===== src/rtl/mem_slot_if.sv =====
// Slot request, loader and memory-port bundle between EX, the loader and the
// banked data memory. The scheduler takes the slave side.
interface mem_slot_if #(
    parameter int unsigned ADDR_W = 32
);
    // Pipeline slot requests
    logic              stall_in;
    logic              u_valid;
    logic              u_we;
    logic [ADDR_W-1:0] u_addr;
    logic [31:0]       u_wdata;
    logic              l_valid;
    logic              l_we;
    logic [ADDR_W-1:0] l_addr;
    logic [31:0]       l_wdata;
    // Program loader
    logic              ld_valid;
    logic [ADDR_W-1:0] ld_addr;
    logic [63:0]       ld_data;
    logic              ld_ready;
    // Upstream hold
    logic              interlock;
    // Memory ports and read tag
    logic [ADDR_W-1:0] mem_addra;
    logic [63:0]       mem_dina;
    logic [7:0]        mem_wea;
    logic [ADDR_W-1:0] mem_addrb;
    logic              rd_tag_valid;
    logic              rd_tag_slot;
    logic              rd_tag_lane;

    modport master (
        output stall_in, u_valid, u_we, u_addr, u_wdata,
        output l_valid, l_we, l_addr, l_wdata,
        output ld_valid, ld_addr, ld_data,
        input  ld_ready, interlock,
        input  mem_addra, mem_dina, mem_wea, mem_addrb,
        input  rd_tag_valid, rd_tag_slot, rd_tag_lane
    );

    modport slave (
        input  stall_in, u_valid, u_we, u_addr, u_wdata,
        input  l_valid, l_we, l_addr, l_wdata,
        input  ld_valid, ld_addr, ld_data,
        output ld_ready, interlock,
        output mem_addra, mem_dina, mem_wea, mem_addrb,
        output rd_tag_valid, rd_tag_slot, rd_tag_lane
    );
endinterface


===== src/rtl/mem_slot_scheduler.sv =====
// Maps the upper/lower slot memory ops of a bundle onto write port A and read
// port B, serialising conflicting pairs over two cycles. Idle port-A cycles go
// to the program loader. A delayed tag tells writeback who owns mem_doutb.
module mem_slot_scheduler #(
    parameter int unsigned ADDR_W   = 32,
    parameter int unsigned READ_LAT = 3
) (
    input  logic      clk,
    input  logic      rstn,
    mem_slot_if.slave bus
);
    typedef enum logic [0:0] {StIdle, StSecond} state_t;

    typedef struct packed {
        logic valid;
        logic slot;
        logic lane;
    } tag_t;

    state_t state;
    logic   conflict;
    logic   issue_u;
    logic   issue_l;
    logic   store_u;
    logic   store_l;
    logic   load_u;
    logic   load_l;
    logic   loader_go;
    tag_t   tag_new;
    tag_t   tag_pipe [READ_LAT+1];

    // Pairs that cannot share the two ports in one cycle (u-load/l-store is fine).
    always_comb begin
        conflict = bus.u_valid & bus.l_valid &
                   ((bus.u_we == bus.l_we) |
                    (bus.u_we & ~bus.l_we & (bus.u_addr == bus.l_addr)));
    end

    // Decide which slots issue this cycle, plus interlock, loader grant and new tag.
    always_comb begin
        issue_u       = 1'b0;
        issue_l       = 1'b0;
        bus.interlock = 1'b0;
        if (!bus.stall_in) begin
            unique case (state)
                StIdle: begin
                    if (conflict) begin
                        issue_u       = 1'b1;
                        bus.interlock = 1'b1;
                    end else begin
                        issue_u = bus.u_valid;
                        issue_l = bus.l_valid;
                    end
                end
                StSecond: issue_l = bus.l_valid;
            endcase
        end
        store_u      = issue_u & bus.u_we;
        store_l      = issue_l & bus.l_we;
        load_u       = issue_u & ~bus.u_we;
        load_l       = issue_l & ~bus.l_we;
        loader_go    = bus.ld_valid & ~bus.stall_in & ~(store_u | store_l);
        bus.ld_ready = loader_go;
        tag_new      = '0;
        if (load_u) begin
            tag_new = '{valid: 1'b1, slot: 1'b0, lane: bus.u_addr[0]};
        end else if (load_l) begin
            tag_new = '{valid: 1'b1, slot: 1'b1, lane: bus.l_addr[0]};
        end
    end

    // Slot FSM and registered memory port outputs; stall freezes the state.
    always_ff @(posedge clk or negedge rstn) begin
        if (!rstn) begin
            state         <= StIdle;
            bus.mem_wea   <= '0;
            bus.mem_addra <= '0;
            bus.mem_dina  <= '0;
            bus.mem_addrb <= '0;
        end else begin
            if (!bus.stall_in) begin
                unique case (state)
                    StIdle:   if (conflict) state <= StSecond;
                    StSecond: state <= StIdle;
                endcase
            end
            bus.mem_wea <= 8'h00;
            if (store_u) begin
                bus.mem_addra <= bus.u_addr;
                bus.mem_dina  <= {bus.u_wdata, bus.u_wdata};
                bus.mem_wea   <= bus.u_addr[0] ? 8'hF0 : 8'h0F;
            end else if (store_l) begin
                bus.mem_addra <= bus.l_addr;
                bus.mem_dina  <= {bus.l_wdata, bus.l_wdata};
                bus.mem_wea   <= bus.l_addr[0] ? 8'hF0 : 8'h0F;
            end else if (loader_go) begin
                bus.mem_addra <= bus.ld_addr;
                bus.mem_dina  <= bus.ld_data;
                bus.mem_wea   <= 8'hFF;
            end
            if (load_u) begin
                bus.mem_addrb <= bus.u_addr;
            end else if (load_l) begin
                bus.mem_addrb <= bus.l_addr;
            end
        end
    end

    // Tag pipe: stage 0 loads alongside mem_addrb, last stage lines up with mem_doutb.
    always_ff @(posedge clk or negedge rstn) begin
        if (!rstn) begin
            for (int unsigned i = 0; i <= READ_LAT; i++) begin
                tag_pipe[i] <= '0;
            end
        end else begin
            tag_pipe[0] <= tag_new;
            for (int unsigned i = 1; i <= READ_LAT; i++) begin
                tag_pipe[i] <= tag_pipe[i-1];
            end
        end
    end

    assign bus.rd_tag_valid = tag_pipe[READ_LAT].valid;
    assign bus.rd_tag_slot  = tag_pipe[READ_LAT].slot;
    assign bus.rd_tag_lane  = tag_pipe[READ_LAT].lane;
endmodule

===== src/flat_wrapper.sv =====
// flat-port wrapper written by rule: the top's interface ports become plain ports
module mem_slot_scheduler_flat 
#(
    parameter int unsigned ADDR_W   = 32,
    parameter int unsigned READ_LAT = 3
)
  (clk, rstn, bus_stall_in, bus_u_valid, bus_u_we, bus_u_addr, bus_u_wdata, bus_l_valid, bus_l_we, bus_l_addr, bus_l_wdata, bus_ld_valid, bus_ld_addr, bus_ld_data, bus_ld_ready, bus_interlock, bus_mem_addra, bus_mem_dina, bus_mem_wea, bus_mem_addrb, bus_rd_tag_valid, bus_rd_tag_slot, bus_rd_tag_lane);
  mem_slot_if #(.ADDR_W(ADDR_W)) bus_i ();
  input  logic clk;
  input  logic rstn;
  input wire logic [$bits(bus_i.stall_in)-1:0] bus_stall_in;
  input wire logic [$bits(bus_i.u_valid)-1:0] bus_u_valid;
  input wire logic [$bits(bus_i.u_we)-1:0] bus_u_we;
  input wire logic [$bits(bus_i.u_addr)-1:0] bus_u_addr;
  input wire logic [$bits(bus_i.u_wdata)-1:0] bus_u_wdata;
  input wire logic [$bits(bus_i.l_valid)-1:0] bus_l_valid;
  input wire logic [$bits(bus_i.l_we)-1:0] bus_l_we;
  input wire logic [$bits(bus_i.l_addr)-1:0] bus_l_addr;
  input wire logic [$bits(bus_i.l_wdata)-1:0] bus_l_wdata;
  input wire logic [$bits(bus_i.ld_valid)-1:0] bus_ld_valid;
  input wire logic [$bits(bus_i.ld_addr)-1:0] bus_ld_addr;
  input wire logic [$bits(bus_i.ld_data)-1:0] bus_ld_data;
  output wire logic [$bits(bus_i.ld_ready)-1:0] bus_ld_ready;
  output wire logic [$bits(bus_i.interlock)-1:0] bus_interlock;
  output wire logic [$bits(bus_i.mem_addra)-1:0] bus_mem_addra;
  output wire logic [$bits(bus_i.mem_dina)-1:0] bus_mem_dina;
  output wire logic [$bits(bus_i.mem_wea)-1:0] bus_mem_wea;
  output wire logic [$bits(bus_i.mem_addrb)-1:0] bus_mem_addrb;
  output wire logic [$bits(bus_i.rd_tag_valid)-1:0] bus_rd_tag_valid;
  output wire logic [$bits(bus_i.rd_tag_slot)-1:0] bus_rd_tag_slot;
  output wire logic [$bits(bus_i.rd_tag_lane)-1:0] bus_rd_tag_lane;
  assign bus_i.stall_in = bus_stall_in;
  assign bus_i.u_valid = bus_u_valid;
  assign bus_i.u_we = bus_u_we;
  assign bus_i.u_addr = bus_u_addr;
  assign bus_i.u_wdata = bus_u_wdata;
  assign bus_i.l_valid = bus_l_valid;
  assign bus_i.l_we = bus_l_we;
  assign bus_i.l_addr = bus_l_addr;
  assign bus_i.l_wdata = bus_l_wdata;
  assign bus_i.ld_valid = bus_ld_valid;
  assign bus_i.ld_addr = bus_ld_addr;
  assign bus_i.ld_data = bus_ld_data;
  assign bus_ld_ready = bus_i.ld_ready;
  assign bus_interlock = bus_i.interlock;
  assign bus_mem_addra = bus_i.mem_addra;
  assign bus_mem_dina = bus_i.mem_dina;
  assign bus_mem_wea = bus_i.mem_wea;
  assign bus_mem_addrb = bus_i.mem_addrb;
  assign bus_rd_tag_valid = bus_i.rd_tag_valid;
  assign bus_rd_tag_slot = bus_i.rd_tag_slot;
  assign bus_rd_tag_lane = bus_i.rd_tag_lane;
  mem_slot_scheduler #(.ADDR_W(ADDR_W), .READ_LAT(READ_LAT)) u_core (.clk(clk), .rstn(rstn), .bus(bus_i));
endmodule

===== config.mk =====
export PLATFORM = asap7
export DESIGN_NAME = mem_slot_scheduler_flat
export DESIGN_NICKNAME = d
export VERILOG_FILES = /design/src/rtl/mem_slot_if.sv /design/src/rtl/mem_slot_scheduler.sv /design/src/flat_wrapper.sv
export SDC_FILE = /design/constraint.sdc
export NUM_CORES = 1
export LEC_CHECK = 0
export ABC_CLOCK_PERIOD_IN_PS = 494
export BUFFER_PORTS_ARGS = -buffer_cell BUFx3_ASAP7_75t_R
export CORE_MARGIN = 1.2
export CORE_UTILIZATION = 51
export CORNER = BC
export CTS_BUF_LIST = BUFx4_ASAP7_75t_R
export DETAILED_ROUTE_END_ITERATION = 8
export PLACE_DENSITY = 0.83
export SETUP_SLACK_MARGIN = 40.0
export SLEW_MARGIN = 20
export SYNTH_ARGS = -nofsm -noshare
export SYNTH_HDL_FRONTEND = slang
export SYNTH_SLANG_ARGS = --single-unit
export TNS_END_PERCENT = 5

===== constraint.sdc =====
# times in ps, capacitances in fF
create_clock -name clk -period 494 [get_ports clk]
set_input_delay 98.8 -clock clk [delete_from_list [all_inputs] [get_ports clk]]
set_output_delay 98.8 -clock clk [all_outputs]
set_load 5 [all_outputs]

===== asap7_excerpts/config.mk =====
# Excerpt of asap7/config.mk
# A value set with ?= is a default, which the design's own settings replace.
export DONT_USE_CELLS          = *x1p*_ASAP7* *xp*_ASAP7*
export DONT_USE_CELLS          += SDF* ICG*
export IO_PLACER_H             ?= M4
export IO_PLACER_V             ?= M5
export PLACE_DENSITY ?= 0.60
export MIN_ROUTING_LAYER       ?= M2
export MIN_CLK_ROUTING_LAYER   ?= M4
export MAX_ROUTING_LAYER       ?= M7

===== asap7_excerpts/tech.lef =====
# Excerpt of asap7/lef/asap7_tech_1x_201209.lef
LAYER M2
  TYPE ROUTING ;
  DIRECTION HORIZONTAL ;
  WIDTH 0.018 ;
  PITCH 0.045 0.036 ;
END M2
LAYER M3
  TYPE ROUTING ;
  DIRECTION VERTICAL ;
  PITCH 0.036 ;
  WIDTH 0.018 ;
END M3
LAYER M4
  TYPE ROUTING ;
  DIRECTION HORIZONTAL ;
  PITCH 0.048 ;
  WIDTH 0.024 ;
END M4
LAYER M5
  TYPE ROUTING ;
  DIRECTION VERTICAL ;
  PITCH 0.048 ;
  WIDTH 0.024 ;
END M5
LAYER M6
  TYPE ROUTING ;
  DIRECTION HORIZONTAL ;
  PITCH 0.064 ;
  WIDTH 0.032 ;
END M6
LAYER M7
  TYPE ROUTING ;
  DIRECTION VERTICAL ;
  PITCH 0.064 ;
  WIDTH 0.032 ;
  TYPE ROUTING ;
  DIRECTION VERTICAL ;
END M7
# Excerpt of asap7/lef/asap7sc7p5t_28_R_1x_220121a.lef
SITE asap7sc7p5t
  CLASS CORE ;
  SIZE 0.054 BY 0.270 ;
END asap7sc7p5t

===== asap7_excerpts/setRC.tcl =====
# Excerpt of asap7/setRC.tcl
# Resistance in kohm and capacitance in fF, per um of wire. Final timing uses extracted values instead.
set_layer_rc -layer M2 -resistance 4.62311E-02 -capacitance 1.84542E-01
set_layer_rc -layer M3 -resistance 3.63251E-02 -capacitance 1.53955E-01
set_layer_rc -layer M4 -resistance 2.03083E-02 -capacitance 1.89434E-01
set_layer_rc -layer M5 -resistance 1.93005E-02 -capacitance 1.71593E-01
set_layer_rc -layer M6 -resistance 1.18619E-02 -capacitance 1.76146E-01
set_layer_rc -layer M7 -resistance 1.25311E-02 -capacitance 1.47030E-01
set_wire_rc -signal -resistance 3.23151E-02 -capacitance 1.73323E-01
set_wire_rc -clock -resistance 5.13971E-02 -capacitance 1.44549E-01

===== asap7_excerpts/cells.lib =====
/* Parts of the Liberty data used for synthesis and timing (excerpt, values as in the source). It
   holds, for a selection of cell families, the type with the most instances after synthesis (run
   1). It also covers part of the worst setup path after synthesis (run 1). Delay tables are given
   for some arcs of that path, cut to the rows and columns near its slews and loads. Further tables
   are examples, with their first few index points only. Units and nominal conditions, the same in
   each file, are given once. Everything else is left out. */
/* asap7/lib/NLDM/asap7sc7p5t_INVBUF_RVT_FF_nldm_220122.lib.gz */
library (asap7sc7p5t_INVBUF_RVT_FF_nldm_211120) {
  delay_model : table_lookup;
  capacitive_load_unit (1,ff);
  leakage_power_unit : "1pW";
  time_unit : "1ps";
  voltage_unit : "1V";
  nom_temperature : 0;
  nom_voltage : 0.77;
  operating_conditions (PVT_0P77V_0C) {
    process : 1;
    temperature : 0;
    voltage : 0.77;
  }
  cell (INVx1_ASAP7_75t_R) {
    area : 0.04374;
    leakage_power () {
      value : 32.6162;
    }
    pin (Y) {
      direction : output;
      function : "!A";
      max_capacitance : 46.08;
    }
    pin (A) {
      direction : input;
      capacitance : 0.683716;
    }
  }
}
/* asap7/lib/NLDM/asap7sc7p5t_OA_RVT_FF_nldm_211120.lib.gz */
library (asap7sc7p5t_OA_RVT_FF_nldm_211120) {
  lu_table_template (delay_template_7x7_x1) {
    variable_1 : input_net_transition;
    variable_2 : total_output_net_capacitance;
  }
  cell (OA21x2_ASAP7_75t_R) {
    area : 0.10206;
    pin (Y) {
      direction : output;
      function : "(A1 * B) + (A2 * B)";
      max_capacitance : 92.16;
      timing () {
        related_pin : "A1";
        timing_sense : positive_unate;
        timing_type : combinational;
        cell_rise (delay_template_7x7_x1) {
          index_1 ("5, 10");
          index_2 ("2.88, 5.76, 11.52");
          values ( \
            "18.3333, 22.7067, 30.6648", \
            "19.8084, 24.1784, 32.1385" \
          );
        }
      }
    }
    pin (A1) {
      direction : input;
      capacitance : 0.618357;
    }
    pin (A2) {
      direction : input;
      capacitance : 0.64849;
    }
    pin (B) {
      direction : input;
      capacitance : 0.636321;
    }
  }
}
/* asap7/lib/NLDM/asap7sc7p5t_SIMPLE_RVT_FF_nldm_211120.lib.gz */
library (asap7sc7p5t_SIMPLE_RVT_FF_nldm_250407) {
  lu_table_template (delay_template_7x7) {
    variable_1 : input_net_transition;
    variable_2 : total_output_net_capacitance;
  }
  cell (AND3x1_ASAP7_75t_R) {
    area : 0.08748;
    pin (Y) {
      direction : output;
      function : "(A * B * C)";
      max_capacitance : 46.08;
      timing () {
        related_pin : "B";
        timing_sense : positive_unate;
        timing_type : combinational;
        cell_rise (delay_template_7x7) {
          index_1 ("5, 10, 20");
          index_2 ("0.72, 1.44");
          values ( \
            "16.7725, 19.377", \
            "17.7186, 20.3156", \
            "19.5793, 22.1907" \
          );
        }
      }
    }
    pin (A) {
      direction : input;
      capacitance : 0.653322;
    }
    pin (B) {
      direction : input;
      capacitance : 0.612447;
    }
    pin (C) {
      direction : input;
      capacitance : 0.645417;
    }
  }
  cell (AND4x1_ASAP7_75t_R) {
    area : 0.10206;
    pin (Y) {
      direction : output;
      function : "(A * B * C * D)";
      max_capacitance : 46.08;
      timing () {
        related_pin : "A";
        timing_sense : positive_unate;
        timing_type : combinational;
        cell_rise (delay_template_7x7) {
          index_1 ("5, 10");
          index_2 ("0.72, 1.44");
          values ( \
            "19.0343, 21.9196", \
            "20.1919, 23.0759" \
          );
        }
      }
    }
    pin (A) {
      direction : input;
      capacitance : 0.65759;
    }
    pin (B) {
      direction : input;
      capacitance : 0.613859;
    }
    pin (C) {
      direction : input;
      capacitance : 0.612111;
    }
    pin (D) {
      direction : input;
      capacitance : 0.630056;
    }
  }
  cell (AND5x1_ASAP7_75t_R) {
    area : 0.11664;
    pin (Y) {
      direction : output;
      function : "(A * B * C * D * E)";
      max_capacitance : 368.64;
      timing () {
        related_pin : "A";
        timing_sense : positive_unate;
        timing_type : combinational;
        cell_rise (delay_template_7x7) {
          index_1 ("5, 10");
          index_2 ("5.76, 11.52");
          values ( \
            "38.6892, 54.6222", \
            "39.8409, 55.7626" \
          );
        }
      }
    }
    pin (A) {
      direction : input;
      capacitance : 0.565781;
    }
    pin (B) {
      direction : input;
      capacitance : 0.521039;
    }
    pin (C) {
      direction : input;
      capacitance : 0.519626;
    }
    pin (D) {
      direction : input;
      capacitance : 0.519304;
    }
    pin (E) {
      direction : input;
      capacitance : 0.560405;
    }
  }
  cell (NAND2x1_ASAP7_75t_R) {
    area : 0.08748;
    cell_leakage_power : 73.0228;
    leakage_power () {
      value : 73.0228;
    }
    pin (Y) {
      direction : output;
      function : "(!A) + (!B)";
      max_capacitance : 46.08;
    }
    pin (A) {
      direction : input;
      capacitance : 1.07898;
    }
    pin (B) {
      direction : input;
      capacitance : 1.08055;
    }
  }
  cell (XNOR2x2_ASAP7_75t_R) {
    area : 0.16038;
    pin (Y) {
      direction : output;
      function : "(A * B) + (!A * !B)";
      max_capacitance : 92.16;
      timing () {
        related_pin : "A";
        timing_sense : non_unate;
        timing_type : combinational;
        cell_rise (delay_template_7x7) {
          index_1 ("5, 10");
          index_2 ("1.44, 2.88");
          values ( \
            "20.7353, 23.0027", \
            "21.8907, 24.1635" \
          );
        }
      }
    }
    pin (A) {
      direction : input;
      capacitance : 1.08224;
    }
    pin (B) {
      direction : input;
      capacitance : 1.01434;
    }
  }
}
/* asap7/lib/NLDM/asap7sc7p5t_SEQ_RVT_FF_nldm_220123.lib */
library (asap7sc7p5t_SEQ_RVT_FF_nldm_220123) {
  power_lut_template (passive_power_template_7x1) {
    variable_1 : input_transition_time;
  }
  cell (DFFASRHQNx1_ASAP7_75t_R) {
    area : 0.37908;
    leakage_power () {
      value : 190.671;
    }
    pin (QN) {
      direction : output;
      function : "IQN";
      max_capacitance : 46.08;
    }
    pin (CLK) {
      direction : input;
      capacitance : 0.503152;
      internal_power () {
        when : "(!D * !RESETN * !SETN * !QN)";
        rise_power (passive_power_template_7x1) {
          index_1 ("5, 10, 20");
          values ( \
            "0.3345, 0.32966, 0.324972" \
          );
        }
      }
    }
    pin (D) {
      direction : input;
      capacitance : 0.623429;
    }
    pin (RESETN) {
      direction : input;
      capacitance : 0.802909;
    }
    pin (SETN) {
      direction : input;
      capacitance : 1.16446;
    }
    ff (IQN,IQNN) {
      clear : "!SETN";
      clocked_on : "CLK";
      next_state : "!D";
      preset : "!RESETN";
    }
  }
}

# ---- Yosys cells after proc, flatten, opt, wreduce, memory -nomap -nowiden
# Cells that the tools add are included.
dict set report word_totals {
  reg_bits 149
  word_cells 63
  input_bits 232
  out_inout_bits 141
}
dict set report op_classes {
  bitwise 17
  mux 25
  n_eq_ne 2
  reduce_logical 2
}
# op n
set ops {}
lappend ops {{64-bit two-way mux} 3}
lappend ops {{32-bit two-way mux} 5}
lappend ops {{8-bit two-way mux} 5}
lappend ops {{32-bit == test} 1}
lappend ops {{1-bit bitwise AND} 10}
lappend ops {{1-bit two-way mux} 8}
lappend ops {{3-bit two-way mux} 2}
lappend ops {{1-bit inverter} 5}
lappend ops {{1-bit case mux with 2 select lines} 2}
lappend ops {{3-bit nonzero test} 1}
lappend ops {{1-bit OR} 2}
lappend ops {{2-bit nonzero test} 1}
lappend ops {{1-bit == test} 1}

# ---- Depth between registers and ports, before layout
# Gate-level depths: netlist (run 1).
dict set report logic_depth {
  depth_word 15
  ltp_mapped 8
  mapped_depth_nobuf 6
}

# ---- Worst setup path before layout (run 1)
# OpenSTA, ideal clock, no wires.
dict set report synth_path {
  path_kind {input -> output}
  from {in bus_u_addr[11]}
  to {out bus_interlock}
  path_stages 5
  arrival_ps 207.1
  required_time_ps 395.2
  setup_slack_ps 188.1
  path_buffers 0
  path_cell_list {XNOR2x2 AND4x1 AND5x1 AND3x1 OA21x2}
}
dict set report synth_via {
  elab_chain_cells 7
}
# element line
set synth_rtl {}
lappend synth_rtl {{from (decl)} flat_wrapper.sv:14} ;# input wire logic [$bits(bus_i.u_addr)-1:0] bus_u_addr;
lappend synth_rtl {{32-bit == test} mem_slot_scheduler.sv:36} ;# (bus.u_we & ~bus.l_we & (bus.u_addr == bus.l_addr)));
lappend synth_rtl {{1-bit bitwise AND} mem_slot_scheduler.sv:36}
lappend synth_rtl {{1-bit OR} mem_slot_scheduler.sv:35} ;# ((bus.u_we == bus.l_we) |
lappend synth_rtl {{1-bit bitwise AND} mem_slot_scheduler.sv:34} ;# conflict = bus.u_valid & bus.l_valid &
lappend synth_rtl {{1-bit two-way mux} mem_slot_scheduler.sv:47} ;# if (conflict) begin
lappend synth_rtl {{1-bit two-way mux} mem_slot_scheduler.sv:45} ;# unique case (state)
lappend synth_rtl {{1-bit two-way mux} mem_slot_scheduler.sv:44} ;# if (!bus.stall_in) begin
lappend synth_rtl {{to (decl)} flat_wrapper.sv:24} ;# output wire logic [$bits(bus_i.interlock)-1:0] bus_interlock;
# No other way between the ends.

# ---- Worst setup path in the final report (run 1)
dict set report layout_path {
  from {in bus_l_addr[4]}
  to {out bus_interlock}
}
dict set report layout_via {
  elab_chain_cells 7
}
# element line
set layout_rtl {}
lappend layout_rtl {{from (decl)} flat_wrapper.sv:18} ;# input wire logic [$bits(bus_i.l_addr)-1:0] bus_l_addr;
lappend layout_rtl {{32-bit == test} mem_slot_scheduler.sv:36}
lappend layout_rtl {{1-bit bitwise AND} mem_slot_scheduler.sv:36}
lappend layout_rtl {{1-bit OR} mem_slot_scheduler.sv:35}
lappend layout_rtl {{1-bit bitwise AND} mem_slot_scheduler.sv:34}
lappend layout_rtl {{1-bit two-way mux} mem_slot_scheduler.sv:47}
lappend layout_rtl {{1-bit two-way mux} mem_slot_scheduler.sv:45}
lappend layout_rtl {{1-bit two-way mux} mem_slot_scheduler.sv:44}
# No other way between the ends.

# ---- The excerpt's cells in the synthesized netlist (run 1)
# lib_cell n area_um2
set synth_cells_by_type {}
lappend synth_cells_by_type {INVx1 179 7.829}
lappend synth_cells_by_type {DFFASRHQNx1 143 54.208}
lappend synth_cells_by_type {NAND2x1 70 6.124}
lappend synth_cells_by_type {AND4x1 38 3.878}
lappend synth_cells_by_type {XNOR2x2 28 4.491}
lappend synth_cells_by_type {AND3x1 6 0.525}
lappend synth_cells_by_type {AND5x1 1 0.117}
lappend synth_cells_by_type {OA21x2 1 0.102}
lappend synth_cells_by_type {{other types (22)} 346 44.804}
lappend synth_cells_by_type {total 812 122.078}

# ---- Worst setup path after synthesis (run 1), arc by arc
# OpenSTA, ideal clock, no wires.
dict set report synth_path_start {
  path_kind {input -> output}
  port_arrival_ps 98.8
}
# lib_cell arc edge_in_out input_transition_ps load_fF arc_delay_ps
set synth_path_arcs {}
lappend synth_path_arcs {XNOR2x2 {A -> Y} {fall -> rise} 0.0 0.66 18.3}
lappend synth_path_arcs {AND4x1 {A -> Y} {rise -> rise} 6.7 0.56 18.8}
lappend synth_path_arcs {AND5x1 {A -> Y} {rise -> rise} 9.4 1.77 28.7}
lappend synth_path_arcs {AND3x1 {B -> Y} {rise -> rise} 18.3 0.61 18.9}
lappend synth_path_arcs {OA21x2 {A1 -> Y} {rise -> rise} 8.7 5.63 23.6}
dict set report synth_capture {
  arrival_ps 207.1
  required_time_ps 395.2
  setup_slack_ps 188.1
}

==> results of run 1 <==
-- placed cells by master (no fill, tap or decap), types with 3 or more instances in the layout --
master       netlist  final
BUFx3              4    383
BUFx6f             6      3
NAND2x1           70     70
AND2x2             3      3
XNOR2x1            4      4
BUFx4              0     17
NOR2x1            31     31
XNOR2x2           28     28
OR3x1              3      3
DFFASRHQNx1      143    143
AND4x1            38     38
OA22x2            31     31
INVx5              0      5
AOI221x1          64     64
AO21x1            34     33
AND3x1             6      5
INVx1            179    179
INVx3              0      3
TIEHIx1            1    143
AOI22x1           65     65
OA211x2           33     33
-- final cells by class --
class	instances	area share, %
repair buffers	387	20.9
well taps	112	1.99
clock inverters	15	1.23
multi-input cells	422	33.3
flip-flops and latches	143	33.0
clock buffers	17	1.06
inverters	179	4.77
tie cells	143	3.81
-- state kept, by name (all words and copies together) (netlist names) --
signal                   flops
u_core.bus.mem_addrb        32
u_core.bus.rd_tag_slot       1
u_core.bus.mem_addra        32
u_core.bus.rd_tag_lane       1
u_core.bus.mem_dina         64
u_core.bus.rd_tag_valid      1
u_core.bus.mem_wea           2
u_core.tag_pipe              9
u_core.state                 1
-- critical path: stages --
cell	delay, ps
BUFx3	12
XNOR2x2	21
AND4x1	24
AND4x1	28
AND3x1	21
OA21x2	18
BUFx3	17
-- cells in the mapped netlist, types with 2 or more instances --
cell type / instances
AND3x1: 6
AO21x1: 34
OR3x1: 3
AND2x2: 3
AOI221x1: 64
NAND2x1: 70
BUFx2: 56
NOR2x1: 31
AND4x1: 38
AOI21x1: 2
OA211x2: 33
OR2x2: 2
XNOR2x2: 28
XNOR2x1: 4
BUFx3: 4
OA22x2: 31
AOI22x1: 65
INVx1: 179
DFFASRHQNx1: 143
BUFx6f: 6
-- final timing paths --
kind / start / to / depth (start not counted)
max in group asynchronous: rstn / u_core.bus.mem_addrb[12] / 3
worst min-delay path: u_core.tag_pipe[5] / u_core.bus.rd_tag_valid / 1
min in group asynchronous: rstn / u_core.bus.mem_dina[52] / 1
worst min register to register: u_core.tag_pipe[5] / u_core.bus.rd_tag_valid / 1
worst max-delay path: bus_l_addr[4] / bus_interlock / 7
worst max register to register: u_core.state / u_core.bus.mem_addra[26] / 7
-- metrics by stage --
step                      std cells  util [%]
final                          1418      70.6
after CTS                      1417      70.4
after global placement         1385      68.8
after detailed placement       1385      68.8
after global routing           1418      70.6
after floorplan                 954         -
-- metal layers --
metal,global-route usage (%),wire length (um),vias up
M3,23.8,1550,904
M6,0,0,0
M1,-,-,3600
M7,0,0,-
M5,7.36,332,0
M4,6.73,490,266
M2,27.0,1130,5384
-- where the power goes --
| part | leakage (nW) | internal (W) | switching [W] | total [W] |
|---|---|---|---|---|
| Clock | 2.35 | 0.000103 | 0.000187 | 0.000290 |
| Sequential | 17.1 | 0.000464 | 0.0000449 | 0.000509 |
| Combinational | 61.5 | 0.000241 | 0.000318 | 0.000559 |
-- cells by family after synthesis --
family,count (synthesis),share of synthesized area (%)
buffers and inverters,246,10.9
AOI/OAI and AO/OA,233,28.4
and+or+nand+nor,157,12.0
DFF,143,44.4
xor gates and xnor gates,32,4.25
other,1,0.0358
==> results.tsv, run 1 <==
metric	value	unit
status	completed	
fin crit period	341	ps
Post-DP HPWL	2740	um
via density per instance	7.16	
Place WS	141	ps
ratio of cells with drive above 1 in the final layout	40.0	%
CTS tree	done	
PD cells	8280	nW/um^2
sequential cell area	54.2	um^2
Final Hold Vio Count	0	
clock-pin transition on the worst setup and hold timing paths	21	ps
Crit Path Max Fanout	3	
final WL	3510	um
fin nets	1525	
Leakage	80.9	nW
GRT overflow	0	
Fill cells	1223	
largest area contributor in the netlist	DFFASRHQNx1	
Placer Congestion	0.605	
CTS Buf Count	17	
Worst Setup Start Kind	input port	
synth-to-layout area growth	34.5	%
power consumption	0.00136	W
DRC viols	0	
critical path endpoint category	primary output	
Final Max Tran Viols	0	
Die Y	17.9	um
Clock Latency Late Sink	56	ps
final instance area	164	um^2
Setup TNS	0	ps
# diodes	0	
Clock Sinks	143	
fmax	2.93	GHz
post-CTS setup buffers	0	
largest net degree at the start of global routing	86	
Core Area	233	um^2
number of H-tree branching levels	4	
DR vias	10200	
cts repair resizes	0	
post-synth cell types	30	
vias in the first global route	9628	
Peak supply drop	2.81	mV
die width	17.9	um
worst hold path type	reg -> reg	
Synth Flop Type	DFFASRHQNx1	
port bufs	372	
Data arrival, critical path	242	ps
Cells after Synth	812	
Pre-Repair DR Iteration Count	4	
footprint of the multi-input gates	54.6	um^2
first-pass GRT wire length	5280	um
routed len/inst	2.47	um
CTS Hold Buffers Added	0	
RSZ-0062 raised after global routing	false	
Final Skew	3.22	ps
crit share post-route	69.1	%
Post-Syn Area per Cell	0.150	um^2
root buffer cell	BUFx4	
Starting Density	52.5	%
synthesized area	122	um^2
worst slew pin tran	179	ps
placed inst area	160	um^2
Yosys warning count	1	
worst hold slack	28.3	ps
WP data required	395	ps
slew margin rel.	44.0	%
DR iter-0 viols	209	
final worst setup slack	153	ps
Max Root-Sink Buffers	2	
#FFs+latches synth	143	
crit path kind	in -> out	
total of max-cap violations	0	
Post-synth ARST share	100	%
ANT nets after route	0	
Die Area	319	um^2
Ports	373	
Setup-failing EPs final	0	
post-synth top area share	44.4	%
worst reg-to-reg setup slack	191	ps
largest cells by area after synthesis	DFFASRHQNx1, AOI221x1, AOI22x1	
row cnt	56	
All-Layer GR Usage	13.0	%
sequential area share after synthesis	44.4	%
(Power assumes the default switching activity.)
==> run 2, diff against run 1 <==
ABC_AREA = 1   (was not set)
ABC_CLOCK_PERIOD_IN_PS = 290   (was 494)
CORE_UTILIZATION = 49   (was 51)
PLACE_DENSITY = 0.8   (was 0.83)
clock period = 290 ps   (was 494 ps; I/O delays follow)
==> run 2 against run 1 <==
Effect of this change:
- die area increased by 27%
- sequential share of layout area decreased by 5.8 points
- sequential cell count unchanged
- via count increased by 20%
- utilization decreased by 6.3 points
- wire length increased by 14%
- power increased by 91%
- design area increased by 21%
- area after synthesis increased by 26%
- register-to-register slack got worse by 150 ps
- setup slack got worse by 140 ps
- final cell count increased by 29%
- largest cell class unchanged
==> results.tsv, run 2 <==
metric	value	unit
sequential area share after synthesis	35.3	%
ANT nets after route	0	
CTS Hold Buffers Added	0	
vias in the first global route	11900	
worst hold path type	in -> async	
Starting Density	49.5	%
# diodes	0	
grt M3 use	24.2	%
Max Root-Sink Buffers	2	
status	completed	
Yosys warning count	1	
via density per instance	6.64	
crit share post-route	95.7	%
Largest Register	u_core.bus.mem_dina	
gr busiest metal	M2	
top cells by count, synth	INVx1, AOI21x1, DFFASRHQNx1	
Final Max Tran Viols	0	
post-synth cell types	22	
Leakage	102	nW
CTS tree	done	
Placer Congestion	0.582	
placed inst area	195	um^2
largest cells by area after synthesis	DFFASRHQNx1, AOI21x1, NOR3x1	
Clock Latency Late Sink	56	ps
final instance area	199	um^2
Synth Flop Type	DFFASRHQNx1	
WP data required	232	ps
die width	20.1	um
first-pass GRT wire length	6240	um
total of max-cap violations	0	
routed len/inst	2.19	um
Post-Syn Area per Cell	0.130	um^2
final WL	4010	um
worst slew pin tran	154	ps
Final Hold Vio Count	0	
Largest register FFs	64	
Core Area	310	um^2
slew margin rel.	52.0	%
most frequent cells in the layout	BUFx3, INVx1, AOI21x1	
fmax	3.60	GHz
Crit Path Max Fanout	3	
DR vias	12100	
root buffer cell	BUFx4	
biggest registers after layout	u_core.bus.mem_dina (64), u_core.bus.mem_addra (32), u_core.bus.mem_addrb (32)	
largest area contributor in the netlist	DFFASRHQNx1	
M4 Use GR	4.49	%
DRC viols	0	
Cells after Synth	1185	
Post-DP HPWL	3250	um
Pre-Repair DR Iteration Count	4	
crit path kind	in -> out	
Die Y	20.1	um
clock-pin transition on the worst setup and hold timing paths	20	ps
Ports	373	
top-count cell post-synth	INVx1	
worst hold slack	4.61	ps
DR iter-0 viols	185	
GRT M2 Usage	25.4	%
Setup-failing EPs final	0	
Clock Sinks	143	
largest net degree at the start of global routing	46	
Setup TNS	0	ps
fin crit period	277	ps
fin nets	1917	
commonest non-fill, non-tap cell in the layout	BUFx3	
RSZ-0062 raised after global routing	true	
Post-synth ARST share	100	%
Final Core Density	64.3	%
#FFs+latches synth	143	
row cnt	65	
synthesized area	154	um^2
synth-to-layout area growth	29.8	%
port bufs	372	
Data arrival, critical path	219	ps
ratio of cells with drive above 1 in the final layout	30.6	%
GRT overflow	0	
placed cells	1790	
Final Skew	3.21	ps
Worst Setup Start Kind	input port	
Die Area	404	um^2
CTS Buf Count	17	
number of H-tree branching levels	4	
Layout Cells excl Fill	1828	
All-Layer GR Usage	12.1	%
critical path endpoint category	primary output	
PD cells	13000	nW/um^2
Peak supply drop	3.58	mV
post-synth top area share	35.3	%
-- run 2: cell types whose count changed after synthesis, sizes merged, moves of 16 or more --
| cell | before | now |
|---|---|---|
| AOI21 | 2 | 166 |
| OAI21 | 0 | 128 |
| NOR3 | 0 | 98 |
| NAND2 | 71 | 154 |
| INV | 179 | 253 |
| AOI22 | 65 | 0 |
| AOI221 | 64 | 0 |
| AND4 | 38 | 0 |
| OA211 | 33 | 1 |
| AND3 | 6 | 37 |
| OA22 | 31 | 0 |
| BUF | 67 | 83 |
| NOR2 | 31 | 47 |
-- run 2: cell type report --
type | instances | area (um^2)
tap | 130 | 3.79
clock buffer | 17 | 1.74
multi-input combinational | 705 | 81.5
clock inverter | 15 | 1.34
timing repair buffer | 422 | 39.3
sequential | 143 | 54.2
fill | 1715 | 111
inverter | 253 | 11.1
tie | 143 | 6.25
-- run 2: metal layers --
metal | wire (um) | part of all wire, %
M4 | 475 | 12
M5 | 315 | 7.9
M3 | 1910 | 48
M7 | 0 | 0
M6 | 0 | 0
M2 | 1310 | 33
-- run 2: cell families (layout without fill, tap and decap cells) --
| kind of cell | Yosys count | count (layout) | synth area share [%] |
|---|---|---|---|
| AND/OR/NAND/NOR | 343 | 343 | 25.0 |
| buffers and inverters | 336 | 707 | 11.7 |
| other | 1 | 143 | 0.0285 |
| flip-flops | 143 | 143 | 35.3 |
| AO/OA/AOI/OAI | 328 | 328 | 24.3 |
| XOR/XNOR | 34 | 34 | 3.59 |
-- run 2: stage by stage --
step                      total power (W)  worst slack (ps)
after detailed placement          0.00212              3.20
after CTS                         0.00261              9.50
after global routing              0.00268              7.19
after global placement            0.00211              4.29
after floorplan                   0.00171              12.4
final                             0.00259              12.5
-- run 2: timing repair --
| item | 4_1_cts | 5_1_grt |
|---|---|---|
| resized for setup | 16 | 5 |
| endpoints found under the hold margin | 0 | 0 |
| setup endpoints to repair | 2 | 16 |
| pin swaps | 16 | 11 |
| setup buffers | 6 | 0 |
-- run 2: critical path: stages --
cell and delay, ps:
BUFx4f 11, XNOR2x2 25, NAND2x1 8, NOR2x1 11, NAND2x1 14, INVx1 10
NAND2x1 11, OAI21x1 11, AOI21x1 13, AOI21x1 14, NAND2x2 13, INVx3 5
BUFx6f 13
-- run 2: path summary, 6_finish.rpt --
check,slack [ps],depth (start not counted),start,endpoint
worst max-delay path,13,13,bus_l_addr[29],bus_ld_ready
worst min-delay path,5,1,rstn,u_core.bus.mem_dina[22]
worst max register to register,45,9,u_core.state,u_core.bus.mem_dina[16]
worst min register to register,27,1,u_core.tag_pipe[7],u_core.tag_pipe[4]
max in group asynchronous,192,2,rstn,u_core.bus.mem_addra[15]
min in group clk,11,3,bus_ld_data[12],u_core.bus.mem_dina[12]
-- run 2: power breakdown --
part           switching (W)  internal (W)  leakage, nW  total [W]
Combinational       0.000760      0.000493         83.3    0.00125
Clock               0.000314      0.000174         2.30   0.000488
Sequential         0.0000579      0.000796         16.8   0.000854
==> run 3, diff against run 2 <==
CELL_PAD_IN_SITES_DETAIL_PLACEMENT = 1   (was not set)
CELL_PAD_IN_SITES_GLOBAL_PLACEMENT = 1   (was not set)
CORE_UTILIZATION = 38   (was 49)
PLACE_DENSITY = not set   (was 0.8)
PLACE_DENSITY_LB_ADDON = 0.1   (was not set)
==> run 3 against run 2 <==
Effect of this change:
- hold slack gained 2.4 ps
- design area grew 0.71%
- via count shrank 1.7%
- global-route usage shrank 1.5 points
- clock power shrank 4.9%
- die area grew 25%
==> results.tsv, run 3 (synthesized netlist as in run 2, its figures left out) <==
metric	value	unit
total of max-cap violations	0	
Worst Setup Start Kind	input port	
largest net degree at the start of global routing	55	
clock-pin transition on the worst setup and hold timing paths	18	ps
fin crit period	283	ps
crit path kind	in -> out	
via density per instance	6.43	
Clock Latency Late Sink	56	ps
synth-to-layout area growth	30.7	%
Post-DP HPWL	3640	um
RSZ-0062 raised after global routing	true	
Die Area	506	um^2
Largest register FFs	64	
CTS tree	done	
DR iter-0 viols	109	
placed cells	1815	
worst hold path type	in -> async	
PD cells	12900	nW/um^2
routed len/inst	2.38	um
DR vias	11900	
crit share post-route	97.5	%
WP data required	232	ps
Core Area	395	um^2
Layout Cells excl Fill	1854	
Final Skew	2.67	ps
DRC viols	0	
worst reg-to-reg setup slack	53	ps
Worst setup endpoint	bus_ld_ready	
final worst setup slack	7.37	ps
critical path endpoint category	primary output	
root buffer cell	BUFx4	
die width	22.5	um
Setup-failing EPs final	0	
Place WS	-3.37	ps
GRT overflow	0	
final WL	4410	um
Ports	373	
slew margin rel.	51.8	%
Peak supply drop	3.56	mV
Placer Congestion	0.558	
Fill cells	2871	
vias in the first global route	11800	
Crit Path Max Fanout	2	
Crit. Startpoint	bus_l_addr[25]	
Final Hold Vio Count	0	
Data arrival, critical path	225	ps
port bufs	372	
first-pass GRT wire length	6680	um
worst hold slack	7.01	ps
Max Root-Sink Buffers	2	
Clock Sinks	143	
fin nets	1927	
number of H-tree branching levels	4	
biggest registers after layout	u_core.bus.mem_dina (64), u_core.bus.mem_addra (32), u_core.bus.mem_addrb (32)	
Pre-Repair DR Iteration Count	6	
worst r2r src	u_core.state	
row cnt	73	
most frequent cells in the layout	BUFx3, INVx1, AOI21x1	
# diodes	0	
path depth of the worst reg2reg path	9	
Largest Register	u_core.bus.mem_dina	
reg2reg end	u_core.bus.mem_dina[34]	
fmax	3.54	GHz
Starting Density	38.9	%
All-Layer GR Usage	10.6	%
CTS Buf Count	17	
ANT nets after route	0	
worst slew pin tran	154	ps
ratio of cells with drive above 1 in the final layout	31.0	%
Final Max Tran Viols	0	
Leakage	103	nW
Die Y	22.5	um
commonest non-fill, non-tap cell in the layout	BUFx3	
status	completed	
==> run 3: worst max-delay path: stages <==
cell	delay [ps]
BUFx12f	9
XNOR2x2	24
NAND2x1	10
NOR2x1	12
NAND2x1	16
INVx1	9
NAND2x1	11
OAI21x1	12
AOI21x1	13
AOI21x1	14
NAND2x2	13
INVx3	5
BUFx6f	13
==> run 3: how the worst min path moves through the flow <==
stage                                   start                       end  slack, ps  cells after the start
final                                    rstn  u_core.bus.mem_addrb[25]          7                      2
after global routing                     rstn  u_core.bus.mem_addrb[25]          2                      2
after CTS                                rstn  u_core.bus.mem_addrb[25]          4                      2
after detailed placement  u_core.tag_pipe[10]        u_core.tag_pipe[7]         31                      1
after global placement     u_core.tag_pipe[8]        u_core.tag_pipe[5]         31                      1
after floorplan            u_core.tag_pipe[3]    u_core.bus.rd_tag_lane         31                      1
==> run 3: metal layers <==
layer  vias up  wire (um)  track usage [%]
M1        4562          -                -
M2        6542       1650             22.7
M3         606       2020             20.2
M4         220        475             5.42
M5           0        270             3.92
M6           0          0                0
M7           -          0                0
==> run 3: through the flow <==
stage | total power (W) | setup TNS (ps) | util (%) | area, um^2
2_1_floorplan | 0.00171 | 0 | - | 160
3_3_place_gp | 0.00214 | -4.90 | 49.7 | 196
3_5_place_dp | 0.00214 | -40.1 | 49.7 | 196
4_1_cts | 0.00261 | 0 | 50.7 | 200
5_1_grt | 0.00268 | 0 | 50.8 | 201
6_report | 0.00258 | 0 | 50.8 | 201
==> run 3: area by class of cell <==
type,instances,area (um^2),area share [%]
timing repair buffer,432,40.5,20.2
multi-input combinational,705,81.5,40.6
inverter,253,11.1,5.54
clock buffer,19,1.94,0.967
tap,146,4.26,2.12
sequential,143,54.2,27.0
clock inverter,13,0.933,0.465
tie,143,6.25,3.12
==> run 3: what timing repair did <==
item                                   CTS  global route
hold buffers                             1             0
setup endpoints to repair                2             2
setup buffers                            4             2
endpoints found under the hold margin    7             0
pin swaps                               19            10
gates resized for setup                 18             4
==> run 3: where the power goes <==
| group | switching (W) | leakage (nW) | internal, W |
|---|---|---|---|
| Clock | 0.000288 | 2.07 | 0.000176 |
| Sequential | 0.0000575 | 16.8 | 0.000797 |
| Combinational | 0.000765 | 84.0 | 0.000498 |
| Total | 0.00111 | 103 | 0.00147 |
